`config.mk`:
```
export PLATFORM = ihp-sg13g2
export DESIGN_NAME = cc_gen_track
export DESIGN_NICKNAME = d
export VERILOG_FILES = /design/src/rtl/cc_gen_track.sv
export SDC_FILE = /design/constraint.sdc
export NUM_CORES = 1
export LEC_CHECK = 0
export ABC_AREA = 1
export BUFFER_PORTS_ARGS = -buffer_cell sg13g2_buf_4
export CAP_MARGIN = 0
export CORE_AREA = 24 24 87 90
export DETAILED_ROUTE_END_ITERATION = 12
export DIE_AREA = 0 0 111 114
export HOLD_SLACK_MARGIN = 0.05
export PLACE_DENSITY = 0.43
export SLEW_MARGIN = 0
export SYNTH_ARGS = -nofsm -noshare
export SYNTH_HDL_FRONTEND = slang
export SYNTH_SLANG_ARGS = --single-unit
```
`constraint.sdc`:
```
create_clock -name clk -period 1.2 [get_ports clk]
set_input_delay 0.06 -clock clk [delete_from_list [all_inputs] [get_ports clk]]
set_output_delay 0.06 -clock clk [all_outputs]
set_load 0.02 [all_outputs]
```
`src/rtl/cc_gen_track.sv`:
```
// LC-3b condition-code producer: holds n/z/p from writeback and counts in-flight
// CC-setting instructions so decode can stall branches until the CC is current.
module cc_gen_track #(
    parameter int         CNT_W    = 3,
    parameter logic [2:0] RESET_CC = 3'b010
) (
    input  logic        clk,
    input  logic        reset_n,
    input  logic        issue_valid,
    input  logic [3:0]  issue_opcode,
    output logic        issue_ready,
    input  logic        wb_valid,
    input  logic        wb_sets_cc,
    input  logic [15:0] wb_data,
    input  logic        flush,
    input  logic        br_req,
    output logic [2:0]  cc_out,
    output logic        cc_valid,
    output logic        br_stall,
    output logic        err_underflow
);

    localparam logic [CNT_W-1:0] CNT_MAX = '1;
    localparam logic [CNT_W-1:0] CNT_ONE = CNT_W'(1);

    logic [CNT_W-1:0] count;
    logic             setter_op;
    logic             wb_cc;
    logic             inc;
    logic             dec;
    logic [2:0]       wb_nzp;

    always_comb begin
        setter_op = 1'b0;
        case (issue_opcode)
            4'b0001, 4'b0101, 4'b1001,
            4'b0010, 4'b0110, 4'b1010,
            4'b1101: setter_op = 1'b1;
            default: setter_op = 1'b0;
        endcase
    end

    // A retire in the same cycle frees a slot, so a full counter can still accept an issue.
    assign wb_cc       = wb_valid & wb_sets_cc;
    assign dec         = wb_cc & (count != '0);
    assign issue_ready = (count != CNT_MAX) | dec;
    assign inc         = issue_valid & issue_ready & setter_op;
    assign cc_valid    = (count == '0);
    assign br_stall    = br_req & ~cc_valid;

    always_comb begin
        wb_nzp = 3'b000;
        if (wb_data == 16'h0000)
            wb_nzp = 3'b010;
        else if (wb_data[15])
            wb_nzp = 3'b100;
        else
            wb_nzp = 3'b001;
    end

    always_ff @(posedge clk or negedge reset_n) begin
        if (!reset_n) begin
            count         <= '0;
            cc_out        <= RESET_CC;
            err_underflow <= 1'b0;
        end else begin
            if (flush)
                count <= '0;
            else if (inc && !dec)
                count <= count + CNT_ONE;
            else if (dec && !inc)
                count <= count - CNT_ONE;

            // CC follows every CC-writing retire, even one that underflows or coincides with a flush.
            if (wb_cc) begin
                cc_out <= wb_nzp;
                if (count == '0)
                    err_underflow <= 1'b1;
            end
        end
    end

endmodule

```
==> results of run 1 <==
-- metrics by stage --
step                      instances  power [mW]  hold slack [ps]
final                            98      0.7053            66.48
after global routing             98      0.7479            72.98
after CTS                        98      0.7154            60.68
after floorplan                  61      0.4913            141.6
after detailed placement         94      0.6059            229.7
after global placement           94      0.6073            227.2
-- cell families after synthesis --
kind of cell | count (synthesis)
buffers and inverters | 9
AND/OR/NAND/NOR | 35
AO/OA/AOI/OAI | 8
multiplexers | 1
XOR/XNOR | 1
flip-flops | 7
-- state kept, by name, indices dropped and copies added (netlist names) --
register,count
count,3
err_underflow,1
cc_out,3
-- report_power, final --
group	switching, mW	internal, mW
Combinational	0.103	0.118
Sequential	0.0213	0.355
Clock	0.0553	0.0519
Total	0.180	0.526
-- critical path, cell delays in order (launching register included) --
cell and delay (ps):
dfrbpq_1 220, nor2_2 110, a21oi_2 80, nor2_2 70
nand2_2 80, nand2_2 70, nand2_1 70, o21ai_1 90
-- cells in the mapped netlist --
| cell | number |
|---|---|
| nand2_2 | 5 |
| nor4_1 | 4 |
| nand2_1 | 16 |
| nor2_2 | 3 |
| a21oi_2 | 2 |
| o21ai_1 | 4 |
| nand3_1 | 2 |
| nor2b_1 | 2 |
| mux2_2 | 1 |
| inv_1 | 9 |
| xnor2_1 | 1 |
| a21oi_1 | 1 |
| nor3_1 | 1 |
| a21o_1 | 1 |
| nor2_1 | 1 |
| nand4_1 | 1 |
| dfrbpq_1 | 7 |
-- worst min path at each step --
stage,start,to,slack [ps],cells past startpoint
2_1_floorplan,wb_data[15],cc_out[0],140,1
3_3_place_gp,wb_data[15],cc_out[0],230,2
3_5_place_dp,wb_data[15],cc_out[0],230,2
4_1_cts,wb_data[15],cc_out[0],60,2
5_1_grt,wb_data[15],cc_out[0],70,2
6_report,wb_data[15],cc_out[0],70,2
-- cell type report --
cell class | instances | area [um2] | area share [%]
clock inverter | 1 | 5.443 | 0.4076
inverter | 9 | 48.99 | 3.668
multi-input combinational | 45 | 431.8 | 32.34
clock buffer | 3 | 27.22 | 2.038
sequential | 7 | 342.9 | 25.68
timing repair buffer | 33 | 479.0 | 35.87
-- metal layers --
metal / up-vias / track usage (%)
Metal4: 0 / 0
Metal3: 0 / 5.456
Metal1: 277 / -
Metal5: - / 0
Metal2: 204 / 5.939
==> results.py, run 1 <==
metrics = {
    "logic_synthesis": {
        "syn-num-nets": 88,
        "ys_top_cells_by_area": "dfrbpq_1 42%, nand2_1 14%, nand2_2 6.6%, inv_1 5.9%, nor4_1 5.3%",
        "synth_cells": 61,
        "syn_area_um2": 823.7,
        "synth_xor_area_share_pct": 1.762,
        "yosysSeqAreaShare_pct": 41.63,
        "synth_compound_area_share_pct": 10.57,
        "synth_comb_area_leader": "simple AND/OR/NAND/NOR gates",
        "synthSimpleGateAreaFrac_pct": 37.67,
        "yosys_warnings": 1,
        "synthDistinctLibCells": 17,
        "avgSynthCellArea_um2": 13.50,
        "yosys.area.top_type": "dfrbpq_1",
        "synthMuxAreaShare_pct": 2.423,
        "synth_seq_cells": 7,
        "synth.top_cell.area_share_pct": 41.63,
    },
    "final_layout": {
        "final_cell_mix": "33 x buf_4, 16 x nand2_1, 10 x inv_1",
        "syn_to_final_growth_pct": 62.11,
        "nets": 126,
        "utilization_pct": 35.11,
        "final_common_cell": "buf_4",
        "drive_gt1_share_pct": 47.96,
        "fillers": 256,
        "stdcell_area_um2": 1335,
        "insertedDiodeCount": 0,
    },
    "timing": {
        "setup_viol": 0,
        "min_period_ps": 911.4,
        "worstMarginPinSlew_ps": 211.9,
        "slew_viol_final": 0,
        "finalHoldViolations": 0,
        "finClkSkew_ps": 7.706,
        "max_freq_ghz": 1.097,
        "fin_tns_setup_ps": 0,
        "max_slew_margin_pct": 91.55,
        "rsz0062_at_grt": "false",
        "drv_fanout": 0,
        "final.period_utilization_pct": 75.95,
        "setup_slack_ps": 288.6,
    },
    "clocking": {
        "cts_made_buffers": 3,
        "clk_latency_ps": 150,
        "cts.sinks": 7,
        "clockRootBuffer": "buf_2",
        "clk_pin_slew_ps": 50,
        "cts_resized": 0,
        "cts.path.max_buffers": 2,
        "cts_setup_buffers": 0,
        "h-tree-depth": 1,
        "cts_tree": "built",
        "ctsHoldBuffers": 0,
    },
    "setup_path": {
        "r2r-start": "count[0]",
        "path_max_fanout": 5,
        "required_ps": 1220,
        "cp-start-kind": "flop",
        "startpoint": "count[0]",
        "cp.arrival_ps": 930,
        "r2r_setup_slack_ps": 290,
        "r2r-end": "count[0]",
        "cp-endpoint": "count[0]",
        "ff2ff_path_depth": 7,
        "crit_type": "flop to flop",
        "end_kind": "flop",
    },
    "global_routing": {
        "grt_pass1_vias": 533,
        "overflow": 0,
        "antenna_found_initial": 0,
        "grt_first_pass_wirelength_mm": 3.700,
        "grt_start_max_net_pins": 8,
        "grtUsageTotal_pct": 2.843,
    },
    "floorplan": {
        "start_util_pct": 21.66,
        "rows": 16,
        "die_area_um2": 12650,
        "io_pins": 34,
        "die_h_um": 114,
        "coreArea_um2": 3803,
        "die_w_um": 111,
        "nWellTaps": 0,
    },
    "routing": {
        "wirelength_mm": 2.386,
        "wl_metal4_um": 0,
        "first_pass_iters": 3,
        "drtAntennaViolNets": 0,
        "top_layer_used": "Metal3",
        "drtIter0Drc": 31,
        "detail_route.vias_per_cell": 4.908,
        "num_vias": 481,
        "wl_metal3_mm": 1.348,
        "drt-metal2-wl_mm": 1.038,
        "route.detailed.drc": 0,
        "wl_per_cell_um": 24.35,
    },
    "placed_design": {
        "dp_slack_ps": 284.2,
        "hpwl_mm": 2.128,
        "finalWeightedCongestion": 0.5431,
        "portBuffers": 33,
        "place_area_um2": 1303,
    },
    "min_path": {
        "hold_path_class": "input pin to flop",
    },
    "power_and_ir_drop": {
        "power.density_nw_per_um2": 528.2,
        "ir_worst_vdd_uv": 1243,
        "leakage_nw": 163.0,
    },
    "flow_run": {
        "drv_cap": 0,
    },
    "outcome": {
        "run_status": "complete, no violations",
    },
}
Note: power is estimated with default switching activity, not from simulation.
==> run 2, diff against run 1 <==
- clock period: 1.2 -> 0.9 ns (I/O delays scaled with it)
==> run 2 against run 1 <==
Effect of this change:
- sequential cell count unchanged
- core utilization up 1.2 points
- die area unchanged
- routed wire length up 1.4%
- sequential power up 35%
- combinational power up 43%
- global-route usage about the same
- highest routed layer is now Metal4
- via count up 4.8%
==> results.py, run 2 (synthesis results as in run 1) <==
metrics = {
    "final_layout": {
        "drive_gt1_share_pct": 49.51,
        "final_common_cell": "buf_4",
        "syn_to_final_growth_pct": 67.62,
        "insertedDiodeCount": 0,
        "nets": 131,
        "final_cell_mix": "33 x buf_4, 15 x nand2_1, 10 x inv_1",
        "reg_top3": "cc_out (3), count (3), err_underflow (1)",
        "utilization_pct": 36.31,
    },
    "timing": {
        "finClkSkew_ps": 2.191,
        "final.period_utilization_pct": 99.43,
        "setup_viol": 0,
        "worstMarginPinSlew_ps": 201.5,
        "drv_fanout": 0,
        "max_slew_margin_pct": 91.96,
        "max_freq_ghz": 1.118,
        "slew_viol_final": 0,
        "min_period_ps": 894.8,
        "fin_tns_setup_ps": 0,
        "rsz0062_at_grt": "true",
        "finalHoldViolations": 0,
    },
    "power_and_ir_drop": {
        "swShare_pct": 25.70,
        "clock_power_share_pct": 14.7,
        "p_seq_share_pct": 52.6,
        "leakage_nw": 157.9,
        "power.density_nw_per_um2": 699.2,
        "p_sw_mw": 0.2481,
        "power_frac_comb_pct": 32.7,
        "ir_worst_vdd_uv": 3401,
        "internal_power_mw": 0.7172,
    },
    "global_routing": {
        "grtUsageTotal_pct": 2.827,
        "grt_first_pass_wirelength_mm": 3.614,
        "grt_pass1_vias": 504,
        "grt_start_max_net_pins": 8,
        "overflow": 0,
        "antenna_found_initial": 0,
    },
    "setup_path": {
        "r2r-end": "count[1]",
        "cpMostUsedCell": "nor2_2",
        "cp.arrival_ps": 920,
        "cp-start-kind": "flop",
        "end_kind": "flop",
        "required_ps": 920,
        "slowest_stage": "dfrbpq_2",
        "crit_chain": "nor2_2, a21oi_2, nor2_2, nand2_2, buf_1, xnor2_1, o21ai_1",
        "critPathMaxStageDelay_ps": 210,
        "path_max_fanout": 4,
        "ff2ff_path_depth": 7,
        "r2r-start": "count[0]",
        "r2r_setup_slack_ps": 5,
        "crit_type": "flop to flop",
    },
    "floorplan": {
        "die_area_um2": 12650,
        "rows": 16,
        "die_w_um": 111,
        "coreArea_um2": 3803,
        "nWellTaps": 0,
        "start_util_pct": 21.66,
        "io_pins": 34,
        "die_h_um": 114,
    },
    "clocking": {
        "cts_tree": "built",
        "ctsHoldBuffers": 0,
        "cts_made_buffers": 3,
        "cts.sinks": 7,
        "clk_pin_slew_ps": 50,
        "clk_latency_ps": 150,
        "clockRootBuffer": "buf_2",
        "h-tree-depth": 1,
        "cts.path.max_buffers": 2,
    },
    "placed_design": {
        "finalWeightedCongestion": 0.5436,
        "hpwl_mm": 2.145,
        "portBuffers": 33,
    },
    "min_path": {
        "hold-path-cell-count": 2,
        "worstHoldEndpoint": "cc_out[0]",
        "holdCritStartpoint": "wb_data[15]",
        "hold_path_class": "input pin to flop",
    },
    "outcome": {
        "run_status": "complete, no violations",
    },
    "routing": {
        "route.detailed.drc": 0,
        "drtIter0Drc": 26,
        "first_pass_iters": 4,
        "wl_per_cell_um": 23.50,
        "wirelength_mm": 2.420,
        "num_vias": 504,
        "detail_route.vias_per_cell": 4.893,
        "drtAntennaViolNets": 0,
    },
    "flow_run": {
        "drv_cap": 0,
    },
}
==> run 2: through the flow <==
step	power, mW	cell area [um2]	hold slack, ps	worst slack [ps]	std cells
finish	0.9655	1381	60.57	5.167	103
global route	1.028	1381	52.82	-56.40	103
CTS	0.9708	1368	54.49	2.108	102
detailed placement	0.8206	1332	217.1	4.990	98
global placement	0.8196	1332	211.8	29.74	98
floorplan	0.6550	823.7	126.6	72.48	61
==> run 2: repair_timing <==
item / 4_1_cts / 5_1_grt
pin swaps: 0 / 2
cloned: 0 / 0
setup buffers: 0 / 1
gates resized for setup: 2 / 2
setup endpoints to repair: 2 / 5
==> run 2: how the worst max path moves through the flow <==
stage	startpoint	to	cells after the start
floorplan	count[0]	count[2]	9
global placement	count[2]	count[2]	9
detailed placement	count[0]	count[0]	7
CTS	count[0]	count[0]	7
global route	count[0]	count[1]	7
finish	count[0]	count[1]	7
==> run 2: final cells by class <==
cell class	count	area [um2]
multi-input combinational	45	435.5
clock buffer	3	27.22
fill	264	2422
inverter	9	48.99
sequential	7	348.4
clock inverter	1	5.443
timing repair buffer	38	515.3
==> run 2: worst max-delay path, delay by kind of cell (launching register included) <==
family          cells  cell delay (ps)
xor+xnor            1               90
buf+inv             1               80
simple gates        3              220
flops               1              210
compound gates      2              160
==> run 2: routing by layer <==
layer   vias up  routed length [um]  global-route usage, %
Metal1      288                   -                      -
Metal2      212                1118                  6.132
Metal3        4                1288                  5.257
Metal4        0                  13                      0
Metal5        -                   0                      0
==> run 2: power by group through the flow <==
stage	sequential, mW	clock (mW)	combinational (mW)
final	0.508	0.142	0.316
after global routing	0.511	0.172	0.345
after CTS	0.506	0.149	0.316
after detailed placement	0.507	0	0.314
after global placement	0.504	0	0.315
after floorplan	0.508	0	0.147
==> run 3, diff against run 2 <==
- GPL_TIMING_DRIVEN: not set -> 0
==> run 3 against run 2 <==
Effect of this change:
- cell area stayed put
- final cell count unchanged
- first-iteration DRC count fell by 19%
- combinational power rose by 3%
- clock power is essentially flat
- register-to-register slack better by 30 ps
- clock skew grew 4.0 ps
- via count rose by 0.20%
- setup slack gained 31 ps
- largest power group unchanged
- maximum frequency is 3.6% higher
- sequential share of layout area unchanged
- die area is the same
==> results.py, run 3 (synthesis results as in run 1) <==
metrics = {
    "placed_design": {
        "dp_slack_ps": -12.72,
        "hpwl_mm": 2.090,
        "place_area_um2": 1303,
        "place_inst": 94,
        "portBuffers": 33,
        "finalWeightedCongestion": 0.5514,
    },
    "final_layout": {
        "stdcell_area_um2": 1381,
        "syn_to_final_growth_pct": 67.62,
        "fin_cells": 103,
        "reg_top3": "cc_out (3), count (3), err_underflow (1)",
        "nets": 131,
        "insertedDiodeCount": 0,
        "final_common_cell": "buf_4",
        "final_cell_mix": "33 x buf_4, 15 x nand2_1, 10 x inv_1",
        "drive_gt1_share_pct": 49.51,
        "utilization_pct": 36.31,
    },
    "setup_path": {
        "r2r_setup_slack_ps": 40,
        "r2r-start": "count[1]",
        "end_kind": "flop",
        "r2r-end": "count[2]",
        "required_ps": 940,
        "path_max_fanout": 4,
        "ff2ff_path_depth": 9,
        "startpoint": "count[1]",
        "cp-start-kind": "flop",
        "crit_type": "flop to flop",
        "cp.arrival_ps": 900,
    },
    "timing": {
        "final.period_utilization_pct": 95.94,
        "max_freq_ghz": 1.158,
        "drv_fanout": 0,
        "finalHoldViolations": 0,
        "finClkSkew_ps": 6.191,
        "setup_viol": 0,
        "setup_slack_ps": 36.58,
        "fin_tns_setup_ps": 0,
        "rsz0062_at_grt": "true",
        "slew_viol_final": 0,
        "min_period_ps": 863.4,
        "whs_ps": 60.98,
        "worstMarginPinSlew_ps": 200.1,
        "max_slew_margin_pct": 92.02,
    },
    "floorplan": {
        "rows": 16,
        "die_area_um2": 12650,
        "coreArea_um2": 3803,
        "start_util_pct": 21.66,
        "die_w_um": 111,
        "die_h_um": 114,
        "io_pins": 34,
        "nWellTaps": 0,
    },
    "global_routing": {
        "grtUsageTotal_pct": 2.753,
        "antenna_found_initial": 0,
        "grt_start_max_net_pins": 8,
        "grt.busiest_layer": "Metal2",
        "grt_first_pass_wirelength_mm": 3.607,
        "grt.metal2_usage_pct": 5.862,
        "overflow": 0,
        "metal4_usage_pct": 0,
        "grt_use_metal3_pct": 5.200,
        "grt_pass1_vias": 522,
    },
    "clocking": {
        "cts.path.max_buffers": 2,
        "clk_pin_slew_ps": 50,
        "ctsHoldBuffers": 0,
        "cts.sinks": 7,
        "clk_latency_ps": 150,
        "clockRootBuffer": "buf_2",
        "cts_tree": "built",
        "h-tree-depth": 1,
        "cts_made_buffers": 3,
    },
    "routing": {
        "first_pass_iters": 3,
        "num_vias": 505,
        "wl_metal3_mm": 1.324,
        "wl_per_cell_um": 22.82,
        "wl_metal4_um": 3,
        "detail_route.vias_per_cell": 4.903,
        "drtAntennaViolNets": 0,
        "drtIter0Drc": 21,
        "route.detailed.drc": 0,
        "drt-metal2-wl_mm": 1.022,
        "wirelength_mm": 2.350,
    },
    "power_and_ir_drop": {
        "fin_total_pwr_mw": 0.9696,
        "leakage_nw": 161.0,
        "power.density_nw_per_um2": 702.3,
        "ir_worst_vdd_uv": 3741,
    },
    "flow_run": {
        "drv_cap": 0,
    },
    "min_path": {
        "hold_path_class": "input pin to flop",
        "hold-path-cell-count": 2,
        "holdCritStartpoint": "wb_data[15]",
        "worstHoldEndpoint": "cc_out[0]",
    },
    "outcome": {
        "run_status": "complete, no violations",
    },
}
[run 3: cell counts in the layout (fill, tap and decap cells not counted)]
No cell type changed its count.
[run 3: cell type report]
type | count | area [um2]
Timing Repair Buffer | 38 | 515.3
Clock buffer | 3 | 27.22
Inverter | 9 | 48.99
Clock inverter | 1 | 5.443
Sequential cell | 7 | 348.4
Multi-Input combinational cell | 45 | 435.5
Fill cell | 253 | 2422
[run 3: worst max-delay path by stage]
stage | endpoint | slack, ps | cells past startpoint
floorplan | count[2] | 70 | 9
global placement | count[2] | -30 | 9
detailed placement | count[2] | -10 | 9
CTS | count[2] | 6 | 9
global route | count[2] | -50 | 9
finish | count[2] | 40 | 9
[run 3: where the power goes]
part	internal (mW)	switching, mW	total, mW
clock network	0.0691	0.0699	0.139
logic	0.176	0.148	0.324
registers	0.480	0.0259	0.506
[run 3: metal layers]
metal	part of all wire, %	vias up
Metal1	-	286
Metal2	43	217
Metal3	56	2
Metal4	0.13	0
Metal5	0	-
[run 3: critical path, stage by stage (launching register included)]
cell      delay (ps)
dfrbpq_2         200
nor2_2            70
a21oi_2           70
nor2_2            80
nand2_2           70
nand2_1           50
nand2_2           60
nand3_1           50
nand2_1           50
nor2b_1           50
[run 3: repair_timing]
| action | in CTS | in global routing |
|---|---|---|
| endpoints found under the setup margin | 1 | 3 |
| resized for setup | 2 | 2 |
| pin swaps | 0 | 4 |
| setup buffers | 0 | 5 |
